**src/rtl/mult_pkg.sv**
```systemverilog
// Shared constants for the iterative radix-4 Booth multiplier controller.
package mult_pkg;

  localparam logic [1:0] MUL_IDLE = 2'd0;
  localparam logic [1:0] MUL_BUSY = 2'd1;
  localparam logic [1:0] MUL_DONE = 2'd2;

  localparam int unsigned MUL_XLEN = 32;
  localparam int unsigned MUL_PW   = 68;
  localparam int unsigned MUL_ITER = 17;

endpackage

```
**src/rtl/booth.sv**
```systemverilog
// Radix-4 Booth partial-product cell: digit y selects 0, +-X or +-2X; negatives
// are returned as ~mag with carry-in c = 1 so the caller's adder completes the two's complement.
module booth
  import mult_pkg::*;
#(
  parameter int unsigned PW = MUL_PW
) (
  input  logic [2:0]    y,
  input  logic [PW-1:0] X,
  output logic [PW-1:0] P,
  output logic          c
);

  logic [PW-1:0] mag;
  logic          neg;

  always_comb begin
    mag = '0;
    neg = 1'b0;
    case (y)
      3'b001, 3'b010: mag = X;
      3'b011:         mag = {X[PW-2:0], 1'b0};
      3'b100: begin
        mag = {X[PW-2:0], 1'b0};
        neg = 1'b1;
      end
      3'b101, 3'b110: begin
        mag = X;
        neg = 1'b1;
      end
      default: ;
    endcase
    P = neg ? ~mag : mag;
    c = neg;
  end

endmodule

```
**src/rtl/mult_booth_ctrl.sv**
```systemverilog
// Iterative 32x32 MULT/MULTU controller: one radix-4 Booth digit per cycle into a 68-bit
// accumulator. Optional early termination is enabled by MULT_BOOTH_EARLY_TERM_EN.
module mult_booth_ctrl
  import mult_pkg::*;
#(
  parameter int unsigned XLEN = MUL_XLEN
) (
  input  logic            clk,
  input  logic            reset,
  input  logic            mul_valid,
  output logic            mul_ready,
  input  logic            mul_signed,
  input  logic [XLEN-1:0] mul_a,
  input  logic [XLEN-1:0] mul_b,
  input  logic            cancel,
  output logic            res_valid,
  input  logic            res_ready,
  output logic [XLEN-1:0] res_hi,
  output logic [XLEN-1:0] res_lo,
  output logic            busy
);

  localparam int unsigned MW   = XLEN + 2;
  localparam int unsigned YW   = MW + 1;
  localparam int unsigned PW   = 2 * XLEN + 4;
  localparam int unsigned ITER = MW / 2;
  localparam int unsigned CW   = $clog2(ITER);

  logic [1:0]    state;
  logic [PW-1:0] acc, xreg, pp, acc_next;
  logic [YW-1:0] yreg, yreg_next;
  logic [CW-1:0] cnt;
  logic          pc, last;
  logic [MW-1:0] xe, ye;

  assign xe = {{2{mul_signed & mul_a[XLEN-1]}}, mul_a};
  assign ye = {{2{mul_signed & mul_b[XLEN-1]}}, mul_b};

  booth #(.PW(PW)) u_booth (
    .y (yreg[2:0]),
    .X (xreg),
    .P (pp),
    .c (pc)
  );

  assign acc_next  = acc + pp + {{(PW-1){1'b0}}, pc};
  assign yreg_next = {{2{yreg[YW-1]}}, yreg[YW-1:2]};

`ifdef MULT_BOOTH_EARLY_TERM_EN
  // A fully sign-filled remainder encodes only zero digits, so acc is already final.
  assign last = (cnt == CW'(ITER - 1)) || (yreg_next == '0) || (yreg_next == '1);
`else
  assign last = (cnt == CW'(ITER - 1));
`endif

  assign mul_ready = (state == MUL_IDLE);
  assign res_valid = (state == MUL_DONE);
  assign busy      = (state == MUL_BUSY);

  always_ff @(posedge clk) begin
    if (reset) begin
      state  <= MUL_IDLE;
      acc    <= '0;
      xreg   <= '0;
      yreg   <= '0;
      cnt    <= '0;
      res_hi <= '0;
      res_lo <= '0;
    end else begin
      case (state)
        MUL_IDLE: begin
          if (mul_valid && !cancel) begin
            state <= MUL_BUSY;
            xreg  <= {{(PW-MW){xe[MW-1]}}, xe};
            yreg  <= {ye, 1'b0};
            acc   <= '0;
            cnt   <= '0;
          end
        end
        MUL_BUSY: begin
          if (cancel) begin
            state <= MUL_IDLE;
          end else begin
            acc  <= acc_next;
            xreg <= {xreg[PW-3:0], 2'b00};
            yreg <= yreg_next;
            cnt  <= cnt + CW'(1);
            if (last) begin
              state  <= MUL_DONE;
              res_hi <= acc_next[2*XLEN-1:XLEN];
              res_lo <= acc_next[XLEN-1:0];
            end
          end
        end
        MUL_DONE: begin
          if (cancel || res_ready)
            state <= MUL_IDLE;
        end
        default: state <= MUL_IDLE;
      endcase
    end
  end

endmodule

```
**config.mk**
```make
export PLATFORM = ihp-sg13g2
export DESIGN_NAME = mult_booth_ctrl
export DESIGN_NICKNAME = d
export VERILOG_FILES = /design/src/rtl/mult_pkg.sv /design/src/rtl/booth.sv /design/src/rtl/mult_booth_ctrl.sv
export SDC_FILE = /design/constraint.sdc
export NUM_CORES = 1
export LEC_CHECK = 0
export BUFFER_PORTS_ARGS = -buffer_cell sg13g2_buf_2
export CAP_MARGIN = 20
export CORE_AREA = 20 20 277 280
export DETAILED_ROUTE_END_ITERATION = 10
export DIE_AREA = 0 0 297 300
export GPL_TIMING_DRIVEN = 0
export MAX_ROUTING_LAYER = Metal4
export PLACE_DENSITY_LB_ADDON = 0.08
export SETUP_SLACK_MARGIN = 0.5
export SLEW_MARGIN = 40
export SYNTH_ARGS = -nofsm -noshare
export SYNTH_HDL_FRONTEND = slang
export SYNTH_SLANG_ARGS = --single-unit
```
**constraint.sdc**
```tcl
create_clock -name clk -period 4.8 [get_ports clk]
set_input_delay 0.24 -clock clk [delete_from_list [all_inputs] [get_ports clk]]
set_output_delay 0.24 -clock clk [all_outputs]
set_load 0.02 [all_outputs]
```
**ihp-sg13g2_excerpts/config.mk**
```make
# Some lines of ihp-sg13g2/config.mk
# The design's config.mk overrides what is set with ?=.
export DONT_USE_CELLS += \
sg13g2_lgcp_1 \
sg13g2_sighold \
sg13g2_slgcp_1 \
sg13g2_dfrbp_2
export IO_PLACER_V ?= Metal2
export IO_PLACER_H ?= Metal3
export CORE_MARGIN ?= 17.5
export PLACE_DENSITY ?= 0.65
export MIN_ROUTING_LAYER    ?= Metal2
export MAX_ROUTING_LAYER    ?= Metal5
```
**ihp-sg13g2_excerpts/tech.lef**
```lef
# Some lines of ihp-sg13g2/lef/sg13g2_tech.lef
LAYER Metal2
  TYPE ROUTING ;
  DIRECTION VERTICAL ;
  PITCH 0.48 ;
  WIDTH 0.20 ;
END Metal2
LAYER Metal3
  TYPE ROUTING ;
  DIRECTION HORIZONTAL ;
  PITCH 0.42 ;
  WIDTH 0.20 ;
END Metal3
LAYER Metal4
  TYPE ROUTING ;
  DIRECTION VERTICAL ;
  PITCH 0.48 ;
  WIDTH 0.20 ;
END Metal4
LAYER Metal5
  TYPE ROUTING ;
  DIRECTION HORIZONTAL ;
  PITCH 0.42 ;
  WIDTH 0.20 ;
END Metal5
# Some lines of ihp-sg13g2/lef/sg13g2_stdcell.lef
SITE CoreSite
  CLASS CORE ;
  SIZE 0.48 BY 3.78 ;
END CoreSite
```
**ihp-sg13g2_excerpts/setRC.tcl**
```tcl
# Some lines of ihp-sg13g2/setRC.tcl
# Resistance in kohm and capacitance in pF, per um of wire. Final timing uses extracted values instead.
set_layer_rc -layer Metal2 -resistance 2.53519E-03 -capacitance 1.69121E-04
set_layer_rc -layer Metal3 -resistance 1.54329E-03 -capacitance 1.82832E-04
set_layer_rc -layer Metal4 -resistance 6.31424E-04 -capacitance 1.66454E-04
set_layer_rc -layer Metal5 -resistance 6.84051E-04 -capacitance 8.57431E-05
set_wire_rc -signal -resistance 2.07259E-03 -capacitance 1.73072E-04
set_wire_rc -clock -resistance 2.48603E-03 -capacitance 1.44812E-04
```
**ihp-sg13g2_excerpts/cells.lib**
```liberty
/* Parts of the Liberty data used for synthesis and timing (excerpt, values as in the source). It
   holds, for a selection of cell families, the type with the most instances after synthesis (run
   1). It also covers part of the worst setup path after synthesis (run 1). Delay tables are given
   for some arcs of that path. Of an arc's conditions, only those that set its delay on the path are
   kept. Other cells, attributes and tables are omitted. */
/* ihp-sg13g2/lib/sg13g2_stdcell_typ_1p20V_25C.lib */
library (sg13g2_stdcell_typ_1p20V_25C) {
  delay_model : table_lookup;
  capacitive_load_unit (1,pf);
  leakage_power_unit : "1pW";
  time_unit : "1ns";
  voltage_unit : "1V";
  input_threshold_pct_fall : 50;
  input_threshold_pct_rise : 50;
  nom_temperature : 25;
  nom_voltage : 1.2;
  output_threshold_pct_fall : 50;
  output_threshold_pct_rise : 50;
  slew_lower_threshold_pct_fall : 20;
  slew_lower_threshold_pct_rise : 20;
  slew_upper_threshold_pct_fall : 80;
  slew_upper_threshold_pct_rise : 80;
  operating_conditions (sg13g2_stdcell_typ_1p20V_25C) {
    process : 1;
    temperature : 25;
    voltage : 1.2;
  }
  lu_table_template (TIMING_DELAY_7x7ds1) {
    variable_1 : input_net_transition;
    variable_2 : total_output_net_capacitance;
  }
  cell (sg13g2_a21oi_1) {
    area : 9.072;
    cell_leakage_power : 114.477;
    pin (Y) {
      direction : "output";
      function : "!((A1*A2)+B1)";
    }
    pin (A1) {
      direction : "input";
      capacitance : 0.00301392;
      rise_capacitance : 0.00298592;
      fall_capacitance : 0.00304192;
    }
    pin (A2) {
      direction : "input";
      capacitance : 0.00304949;
      rise_capacitance : 0.00309582;
      fall_capacitance : 0.00300316;
    }
    pin (B1) {
      direction : "input";
      capacitance : 0.00287829;
      rise_capacitance : 0.0029488;
      fall_capacitance : 0.00280779;
    }
  }
  cell (sg13g2_a221oi_1) {
    area : 14.5152;
    pin (Y) {
      direction : "output";
      function : "!((A1*A2)+(B1*B2)+C1)";
      timing () {
        related_pin : "B2";
        timing_sense : negative_unate;
        timing_type : combinational;
        when : "(A1 * !A2 * B1 * !C1)";
        cell_fall (TIMING_DELAY_7x7ds1) {
          index_1 ("0.0186, 0.0966, 0.174, 0.3294, 0.6408, 1.263, 2.5074");
          index_2 ("0.001, 0.0234, 0.039, 0.0648, 0.108, 0.18, 0.3");
          values ( \
            "0.0498867, 0.144557, 0.208951, 0.315094, 0.492748, 0.787983, 1.27972", \
            "0.0800068, 0.18212, 0.247017, 0.353326, 0.530963, 0.826473, 1.31815", \
            "0.100425, 0.214726, 0.282057, 0.389489, 0.567224, 0.862767, 1.35506", \
            "0.129374, 0.268733, 0.343758, 0.457696, 0.638548, 0.934714, 1.42675", \
            "0.1694, 0.353987, 0.444873, 0.575019, 0.771857, 1.07811, 1.5724", \
            "0.220905, 0.479876, 0.597688, 0.762222, 0.994104, 1.3355, 1.85523", \
            "0.286116, 0.650508, 0.818112, 1.03769, 1.33628, 1.75066, 2.34459" \
          );
        }
      }
    }
    pin (A1) {
      direction : "input";
      capacitance : 0.00296655;
      rise_capacitance : 0.00294125;
      fall_capacitance : 0.00299185;
    }
    pin (A2) {
      direction : "input";
      capacitance : 0.00300247;
      rise_capacitance : 0.00305076;
      fall_capacitance : 0.00295419;
    }
    pin (B1) {
      direction : "input";
      capacitance : 0.00292453;
      rise_capacitance : 0.00291621;
      fall_capacitance : 0.00293285;
    }
    pin (B2) {
      direction : "input";
      capacitance : 0.00302059;
      rise_capacitance : 0.00308525;
      fall_capacitance : 0.00295594;
    }
    pin (C1) {
      direction : "input";
      capacitance : 0.0028559;
      rise_capacitance : 0.00293337;
      fall_capacitance : 0.00277843;
    }
  }
  cell (sg13g2_and2_1) {
    area : 9.072;
    pin (X) {
      direction : "output";
      function : "(A*B)";
      timing () {
        related_pin : "B";
        timing_sense : positive_unate;
        timing_type : combinational;
        cell_rise (TIMING_DELAY_7x7ds1) {
          index_1 ("0.0186, 0.0966, 0.174, 0.3294, 0.6408, 1.263, 2.5074");
          index_2 ("0.001, 0.0234, 0.039, 0.0648, 0.108, 0.18, 0.3");
          values ( \
            "0.0708644, 0.139707, 0.183297, 0.254913, 0.374553, 0.573992, 0.906072", \
            "0.101782, 0.171414, 0.21506, 0.286705, 0.406499, 0.60576, 0.938076", \
            "0.12286, 0.19369, 0.237393, 0.309169, 0.428788, 0.628273, 0.960245", \
            "0.153264, 0.226618, 0.270243, 0.341977, 0.461873, 0.661303, 0.993491", \
            "0.194895, 0.275986, 0.319144, 0.390797, 0.510158, 0.709518, 1.04161", \
            "0.249501, 0.343695, 0.388548, 0.460117, 0.57928, 0.778562, 1.11102", \
            "0.321032, 0.436225, 0.485923, 0.559083, 0.679413, 0.879465, 1.2122" \
          );
        }
      }
    }
    pin (A) {
      direction : "input";
      capacitance : 0.00254256;
      rise_capacitance : 0.00254437;
      fall_capacitance : 0.00254074;
    }
    pin (B) {
      direction : "input";
      capacitance : 0.00253612;
      rise_capacitance : 0.0025895;
      fall_capacitance : 0.00248274;
    }
  }
  cell (sg13g2_buf_8) {
    area : 23.5872;
    pin (X) {
      direction : "output";
      function : "A";
      timing () {
        related_pin : "A";
        timing_sense : positive_unate;
        timing_type : combinational;
        cell_rise (TIMING_DELAY_7x7ds1) {
          index_1 ("0.0186, 0.0966, 0.174, 0.3294, 0.6408, 1.263, 2.5074");
          index_2 ("0.001, 0.1872, 0.312, 0.5184, 0.864, 1.44, 2.4");
          values ( \
            "0.0558704, 0.128711, 0.172578, 0.244419, 0.365035, 0.565099, 0.898737", \
            "0.0936785, 0.167695, 0.211413, 0.283443, 0.403843, 0.604508, 0.938082", \
            "0.118276, 0.194256, 0.23788, 0.309986, 0.430223, 0.630608, 0.964049", \
            "0.153844, 0.234287, 0.277558, 0.348997, 0.468887, 0.668695, 1.00243", \
            "0.202884, 0.292883, 0.335451, 0.406911, 0.526009, 0.725633, 1.05896", \
            "0.269509, 0.377137, 0.419155, 0.489546, 0.608051, 0.806617, 1.13888", \
            "0.359444, 0.487487, 0.536873, 0.606497, 0.725066, 0.923544, 1.25452" \
          );
        }
      }
    }
    pin (A) {
      direction : "input";
      capacitance : 0.00856578;
      rise_capacitance : 0.00870885;
      fall_capacitance : 0.00842272;
    }
  }
  cell (sg13g2_nand2_1) {
    area : 7.2576;
    cell_leakage_power : 81.2456;
    pin (Y) {
      direction : "output";
      function : "!(A*B)";
    }
    pin (A) {
      direction : "input";
      capacitance : 0.00288593;
      rise_capacitance : 0.00292764;
      fall_capacitance : 0.00284422;
    }
    pin (B) {
      direction : "input";
      capacitance : 0.00297812;
      rise_capacitance : 0.00309603;
      fall_capacitance : 0.0028602;
    }
  }
  cell (sg13g2_nor2_1) {
    area : 7.2576;
    cell_leakage_power : 82.9235;
    pin (Y) {
      direction : "output";
      function : "!(A+B)";
    }
    pin (A) {
      direction : "input";
      capacitance : 0.00304068;
      rise_capacitance : 0.00301218;
      fall_capacitance : 0.00306918;
    }
    pin (B) {
      direction : "input";
      capacitance : 0.00291906;
      rise_capacitance : 0.00299277;
      fall_capacitance : 0.00284534;
    }
  }
}
```
* The excerpt's cells in the synthesized netlist (run 1) *
cells by type
  cell type         number  area (µm²)
  nand2_1           320     2322.4
  a21oi_1           296     2685.3
  nor2_1            289     2097.4
  and2_1            54      489.9
  a221oi_1          50      725.8
  buf_8             13      306.6
  other types (32)  1476    24019.1
  total             2498    32646.5

* Slew, load and delay along the worst setup path after synthesis (run 1) *
Ideal clock, no wire load.

launch
  path kind = register to register
  clock arrival at the launching flip-flop = 0.0000 ns

arc by arc
  cell type  arc       transitions   input slew (ns)  fanout  load capacitance (pF)  arc delay (ns)  output arrival (ns)
  dfrbpq_1   CLK -> Q  rise -> rise  0.0000           1       0.0173                 0.1948          0.1948
  buf_16     A -> X    rise -> rise  0.0798           10      0.0372                 0.0928          0.2876
  xor2_1     B -> X    rise -> rise  0.0260           2       0.0120                 0.1411          0.4287
  buf_8      A -> X    rise -> rise  0.1266           10      0.0628                 0.1280          0.5567
  buf_16     A -> X    rise -> rise  0.0483           10      0.0452                 0.0791          0.6358
  o21ai_1    B1 -> Y   rise -> fall  0.0265           3       0.0084                 0.0644          0.7002
  and3_1     B -> X    fall -> fall  0.0725           1       0.0026                 0.0952          0.7954
  buf_2      A -> X    fall -> fall  0.0225           5       0.0133                 0.0794          0.8749
  or4_1      A -> X    fall -> fall  0.0337           1       0.0027                 0.1982          1.0730
  nor4_1     D -> Y    fall -> rise  0.0413           1       0.0033                 0.1061          1.1791
  o21ai_1    B1 -> Y   rise -> fall  0.1199           2       0.0058                 0.0806          1.2597
  a221oi_1   A1 -> Y   fall -> rise  0.0629           1       0.0028                 0.1396          1.3993
  a21o_1     A2 -> X   rise -> rise  0.1065           1       0.0027                 0.1263          1.5256
  buf_2      A -> X    rise -> rise  0.0284           9       0.0300                 0.1052          1.6308
  a221oi_1   B2 -> Y   rise -> fall  0.0715           1       0.0022                 0.0758          1.7066
  buf_1      A -> X    fall -> fall  0.0686           4       0.0127                 0.1029          1.8096
  o21ai_1    A1 -> Y   fall -> rise  0.0494           2       0.0051                 0.1071          1.9166
  and3_1     B -> X    rise -> rise  0.0925           1       0.0027                 0.1338          2.0505
  buf_2      A -> X    rise -> rise  0.0318           5       0.0192                 0.0904          2.1409
  a21o_1     A2 -> X   rise -> rise  0.0508           1       0.0031                 0.1050          2.2459
  a22oi_1    A1 -> Y   rise -> fall  0.0352           2       0.0063                 0.0743          2.3202
  o21ai_1    A2 -> Y   fall -> rise  0.0661           1       0.0026                 0.0879          2.4080
  and2_1     B -> X    rise -> rise  0.0693           1       0.0014                 0.0922          2.5003

at the end point
  arrival time = 2.5003 ns
  required time = 4.6829 ns
  path slack = 2.1827 ns

==> impl_metrics.py, run 1 <==
metrics = {
    "setup_path": {
        "required_ns": 4.96,
        "cp-startpoint": "yreg[0]$_SDFFE_PP0P_",
        "crit_arrival_ns": 4.18,
        "r2r-start": "yreg[0]$_SDFFE_PP0P_",
        "slowest_stage": "a221oi_1",
        "cp-start-kind": "register",
        "crit_path_end_kind": "register",
        "cp_common_cell": "buf_2",
        "slowest_delay_ns": 0.26,
        "path_class": "register to register",
        "crit_path_max_fanout": 8,
    },
    "global_route": {
        "grt_use_total_pct": 17.2,
        "grt_max_degree": 11,
        "antenna_found_initial": 0,
        "gr-total-overflow": 0,
        "grt_pass1_vias": 18100,
        "grt_pass1_wl_um": 128000,
    },
    "clocking": {
        "clock_path_buffers": 3,
        "cts-root-buf": "buf_8",
        "cts_max_level": 3,
        "clock_latency_ns": 0.30,
        "cts_sinks": 234,
        "cts-hold-fix-buffers": 0,
        "cts_tree": "done",
        "numCtsBuffers": 39,
        "path_clk_slew_ns": 0.03,
    },
    "routing": {
        "drt-initial-drc-count": 1126,
        "wl_metal2_um": 39800,
        "routed_wl_um": 86600,
        "route.antenna.remaining_nets": 0,
        "num_vias": 18600,
        "viasPerCell": 6.11,
        "wl_metal4_um": 5350,
        "route.detailed.drc": 0,
        "wl_metal3_um": 41500,
        "drt-wirelength-per-cell_um": 28.4,
        "dr.pass1.iters": 7,
    },
    "power_and_ir_drop": {
        "powerDensity_mw_per_mm2": 135,
        "netSwitchingFraction_pct": 20.8,
        "irDropWorstVdd_uv": 6760,
        "finalPower_mw": 5.19,
        "intPower_mw": 4.10,
        "pwr-share-clk_pct": 34.0,
        "p_seq_share_pct": 52.9,
        "p_leak_nw": 1910,
        "combPwrFrac_pct": 13.2,
        "netSwitchingPower_mw": 1.08,
    },
    "floorplan": {
        "dieHeight_um": 300,
        "coreArea_mm2": 0.0660,
        "fp.dieArea_mm2": 0.0891,
        "start_util_pct": 49.5,
        "taps": 0,
        "rows": 68,
        "ioPinCount": 137,
        "die_w_um": 297,
    },
    "sta": {
        "relSlewSlack_pct": 84.2,
        "holdWs_ns": 0.139,
        "clock.fmax_mhz": 248,
        "tns_ns": 0,
        "fin_crit_sh_pct": 83.9,
        "hold_violations": 0,
        "drv_fanout": 0,
        "min_period_ns": 4.03,
        "worst_pin_slew_ns": 0.397,
        "rsz0062_at_grt": "yes",
        "slew_viol_final": 0,
        "setup_viol": 0,
        "skew_ns": 0.00897,
        "setup_slack_ns": 0.774,
    },
    "finish": {
        "drive_above_1_share_pct": 9.20,
        "nFillCells": 3805,
        "area_delta_synth_final_pct": 17.2,
        "nNetsFinal": 3114,
        "fin_area_mm2": 0.0383,
        "diodes": 0,
    },
    "synthesis": {
        "ys_types": 38,
        "yosysTopAreaCell": "dfrbpq_1",
        "synth.cells.most_frequent": "nand2_1, a21oi_1, nor2_1",
        "synthTopCellsByArea": "dfrbpq_1, a21oi_1, nand2_1",
        "ys_ff_latch": 234,
        "yosys_warnings": 1,
        "yosysMostFrequentCell": "nand2_1",
        "synthCells": 2498,
        "synthFlopType": "dfrbpq_1",
        "ys_seq_area_share_pct": 35.1,
        "syn_area_mm2": 0.0327,
        "avgSynthCellArea_um2": 13.1,
        "synth_top_area_share_pct": 35.1,
    },
    "run": {
        "drv_cap": 0,
    },
    "run_status": {
        "run_status": "finished clean",
    },
    "placed_design": {
        "globalplace.congestion": 0.662,
        "place_area_mm2": 0.0365,
        "port_buffers": 134,
        "post-place-ws_ns": 0.508,
        "dp_hpwl_um": 71200,
    },
    "hold_path": {
        "hp-start": "mul_a[1]",
        "holdCritPathClass": "input port to register",
    },
}
worst paths after layout:
path,end,cells past startpoint,slack (ns)
worst max register to register,res_hi[23]$_SDFFE_PP0P_,27,0.77
worst max-delay path,res_hi[23]$_SDFFE_PP0P_,27,0.77
worst min-delay path,xreg[1]$_SDFFE_PP0P_,3,0.14
worst min register to register,res_lo[19]$_SDFFE_PP0P_,2,0.29
cell type report:
class	instances	area, um^2	share of cell area [%]
Clock buffer	42	1710	4.46
Sequential cell	234	11500	29.9
Timing Repair Buffer	272	2230	5.82
Inverter	67	365	0.953
Tie cell	234	1700	4.44
Buffer	333	3120	8.15
Multi-Input combinational cell	1863	17700	46.2
cells in the final DEF (no fill, tap or decap), types with 12 or more instances in the layout:
cell type,count
a21o_1,42
a21oi_1,296
a221oi_1,50
a22oi_1,95
and2_1,54
and3_1,21
buf_1,388
buf_16,41
buf_2,180
buf_4,16
buf_8,22
dfrbpq_1,234
inv_1,67
nand2_1,320
nand2b_1,26
nand3_1,58
nand3b_1,17
nand4_1,20
nor2_1,289
nor2b_1,70
nor3_1,58
nor4_1,12
o21ai_1,196
or2_1,31
tiehi,234
xnor2_1,82
xor2_1,84
timing repair:
action	CTS	global route
endpoints found under the hold margin	0	0
gates resized for setup	1	6
pin swaps	0	2
endpoints found under the setup margin	1	25
setup buffers	0	2
metal layers:
metal   vias to the layer above  share of wire (%)  global-route usage [%]
Metal1                     9408                  -                       -
Metal2                     8470                 46                    28.6
Metal3                      715                 48                    21.4
Metal4                        0                6.2                   0.518
Metal5                        -                  0                       -
logic make-up after synthesis:
| kind of cell | count (synthesis) | share of synthesized area (%) |
|---|---|---|
| mux | 4 | 0.222 |
| flops | 234 | 35.1 |
| simple gates | 1011 | 25.8 |
| other cells | 1 | 0.0222 |
| xor+xnor | 166 | 7.38 |
| buf+inv | 400 | 10.7 |
| compound gates | 682 | 20.8 |
state kept, by name (all words and copies together) (netlist names):
name    cells
acc        64
yreg       35
res_lo     32
cnt         5
xreg       64
state       2
res_hi     32
critical path: cells and delay by family (launching register included):
kind / cells / cell delay [ns]
buf+inv: 13 / 1.81
flops: 1 / 0.21
compound gates: 6 / 1.02
simple gates: 6 / 0.56
xor+xnor: 2 / 0.31
through the flow:
stage / utilization, % / instances
after CTS: 57.9 / 3042
after floorplan: - / 2731
final: 58.0 / 3045
after global placement: 53.9 / 2865
after global routing: 58.0 / 3045
after detailed placement: 55.4 / 3000
power by group through the flow:
stage | sequential [mW] | combinational (mW) | clock (mW)
final | 2.74 | 0.683 | 1.76
after global routing | 2.75 | 0.749 | 1.84
after CTS | 2.74 | 0.669 | 1.77
after detailed placement | 2.76 | 0.665 | 0
after global placement | 2.76 | 0.620 | 0
after floorplan | 2.76 | 0.465 | 0
No activity file was read; power rests on OpenSTA's default activity.
==> run 2: changes to the inputs <==
Settings changed: ABC_AREA set to 1, CORE_AREA 20 20 277 280 to 20 20 253 256, DIE_AREA 0 0 297 300 to 0 0 273 276.
Clock period 4.8 ns to 4.21 ns, I/O delays scaled along.
==> impl_metrics.py, run 2 <==
metrics = {
    "placed_design": {
        "place_area_mm2": 0.0306,
        "dp_hpwl_um": 50000,
        "port_buffers": 136,
        "globalplace.congestion": 0.618,
    },
    "synthesis": {
        "ys_ff_latch": 234,
        "yosys_warnings": 1,
        "ys_seq_area_share_pct": 42.7,
        "synthFlopType": "dfrbpq_1",
        "synth.cells.most_frequent": "a21oi_1, dfrbpq_1, inv_1",
        "synthTopCellsByArea": "dfrbpq_1, a21oi_1, o21ai_1",
        "avgSynthCellArea_um2": 13.6,
        "yosysMostFrequentCell": "a21oi_1",
        "syn_area_mm2": 0.0269,
        "synthCells": 1983,
        "yosysTopAreaCell": "dfrbpq_1",
        "synth_top_area_share_pct": 42.7,
        "ys_types": 29,
    },
    "setup_path": {
        "r2r_cells": 54,
        "slowest_stage": "dfrbpq_1",
        "critPathBufInv": 5,
        "r2r_setup_slack_ns": 0.67,
        "slowest_delay_ns": 0.18,
        "crit_path_max_fanout": 7,
        "cp-start-kind": "register",
        "crit_arrival_ns": 3.72,
        "r2r_end": "acc[57]$_SDFFE_PP0P_",
        "cp-startpoint": "yreg[0]$_SDFFE_PP0P_",
        "cp-endpoint": "acc[57]$_SDFFE_PP0P_",
        "required_ns": 4.38,
        "crit_path_end_kind": "register",
        "path_delay_family": "simple AND/OR/NAND/NOR gates",
        "cp_common_cell": "nand2_2",
        "cp.depth": 54,
        "r2r-start": "yreg[0]$_SDFFE_PP0P_",
        "path_class": "register to register",
    },
    "routing": {
        "dr.pass1.iters": 4,
        "viasPerCell": 5.64,
        "drt-initial-drc-count": 712,
        "num_vias": 14400,
        "drt-wirelength-per-cell_um": 24.4,
        "routed_wl_um": 62400,
        "route.detailed.drc": 0,
        "route.antenna.remaining_nets": 0,
    },
    "clocking": {
        "clock_latency_ns": 0.31,
        "cts_max_level": 3,
        "cts_sinks": 234,
        "path_clk_slew_ns": 0.03,
        "clock_path_buffers": 3,
        "cts_tree": "done",
        "cts-root-buf": "buf_8",
        "numCtsBuffers": 39,
    },
    "finish": {
        "nNetsFinal": 2625,
        "final_common_cell": "a21oi_1",
        "fin_area_mm2": 0.0330,
        "drive_above_1_share_pct": 13.5,
        "diodes": 0,
        "area_delta_synth_final_pct": 22.7,
        "final_core_util_pct": 61.4,
        "top_regs": "acc (64), xreg (64), yreg (35)",
        "layout_common_cells": "a21oi_1, buf_1, dfrbpq_1, tiehi, inv_1",
    },
    "sta": {
        "skew_ns": 0.0149,
        "rsz0062_at_grt": "yes",
        "holdWs_ns": 0.130,
        "fin_crit_sh_pct": 84.2,
        "min_period_ns": 3.54,
        "setup_viol": 0,
        "clock.fmax_mhz": 282,
        "drv_fanout": 0,
        "relSlewSlack_pct": 86.7,
        "slew_viol_final": 0,
        "worst_pin_slew_ns": 0.333,
        "hold_violations": 0,
    },
    "global_route": {
        "grt_pass1_wl_um": 94600,
        "antenna_found_initial": 0,
        "grt_max_degree": 9,
        "gr-total-overflow": 0,
        "grt_use_total_pct": 14.7,
        "grt_pass1_vias": 14300,
    },
    "floorplan": {
        "dieHeight_um": 276,
        "rows": 61,
        "fp.dieArea_mm2": 0.0753,
        "taps": 0,
        "start_util_pct": 50.1,
        "die_w_um": 273,
        "coreArea_mm2": 0.0537,
        "ioPinCount": 137,
    },
    "power_and_ir_drop": {
        "p_leak_nw": 1450,
        "irDropWorstVdd_uv": 5030,
        "finalPower_mw": 5.90,
        "powerDensity_mw_per_mm2": 179,
    },
    "hold_path": {
        "holdCritPathClass": "input port to register",
    },
    "run": {
        "drv_cap": 0,
    },
    "run_status": {
        "run_status": "finished clean",
    },
}
-- run 2: cell types whose count changed after synthesis, moves of 32 or more --
| cell | change |
|---|---|
| a22oi_1 | -32 |
| nor3_1 | -49 |
| xor2_1 | -61 |
| and2_1 | -35 |
| a21oi_1 | +80 |
| a221oi_1 | -42 |
| nor2_1 | -114 |
| inv_1 | +136 |
| nand2_1 | -131 |
| nand2_2 | +81 |
| buf_1 | -148 |
-- run 2: worst min-delay path by stage --
stage / startpoint / endpoint / slack [ns] / depth (start not counted)
global route: mul_a[1] / xreg[1]$_SDFFE_PP0P_ / 0.09 / 3
CTS: mul_a[1] / xreg[1]$_SDFFE_PP0P_ / 0.1 / 3
detailed placement: cnt[4]$_SDFFE_PP0P_ / cnt[4]$_SDFFE_PP0P_ / 0.27 / 1
finish: mul_a[0] / xreg[0]$_SDFFE_PP0P_ / 0.13 / 3
floorplan: cnt[4]$_SDFFE_PP0P_ / cnt[4]$_SDFFE_PP0P_ / 0.25 / 1
global placement: cnt[4]$_SDFFE_PP0P_ / cnt[4]$_SDFFE_PP0P_ / 0.26 / 1
-- run 2: worst reg2reg max path, delay by kind of cell, from the launching register on --
family                 cells  stage delay [ns]
AOI/OAI and AO/OA          1             0.09
buffers and inverters      5             0.36
and+or+nand+nor           48             2.78
DFF                        1             0.18
-- run 2: routing by layer --
metal	global-route usage [%]	routed length (um)	vias up	part of all wire (%)
Metal1	-	-	7617	-
Metal2	26.2	32600	6455	52
Metal4	0.135	2800	0	4.5
Metal5	-	0	-	0
Metal3	17.0	27000	351	43
-- run 2: timing repair --
item / 4_1_cts / 5_1_grt
hold buffers: 0 / 0
setup buffers: 2 / 46
setup endpoints to repair: 41 / 38
gates resized for setup: 19 / 42
pin swaps: 2 / 29
-- run 2: final cells by class --
class / instances / area [um^2]
plain buffers: 126 / 1030
clock buffers: 42 / 1710
fillers: 3007 / 20700
inverters: 207 / 1160
multi-input cells: 1415 / 13300
flip-flops and latches: 234 / 11500
tie cells: 234 / 1700
repair buffers: 298 / 2580
-- run 2: per-stage QoR --
stage	worst slack, ns	std cells	TNS (ns)
floorplan	1.14	2216	0
global placement	0.658	2352	0
detailed placement	-0.295	2466	-2.67
CTS	0.511	2510	0
global route	0.357	2556	0
finish	0.666	2556	0
-- run 2: kinds of logic (layout without fill, tap and decap cells) --
family / Yosys count / count (layout) / synth area share (%)
simple gates: 657 / 657 / 20.4
flops: 234 / 234 / 42.7
other cells: 1 / 234 / 0.0270
xor+xnor: 115 / 115 / 6.21
compound gates: 643 / 643 / 22.5
buf+inv: 333 / 673 / 8.16
-- run 2: where the power goes --
group,internal [mW],switching [mW]
clock network,1.29,0.700
registers,3.12,0.0503
logic,0.273,0.458
total,4.69,1.21
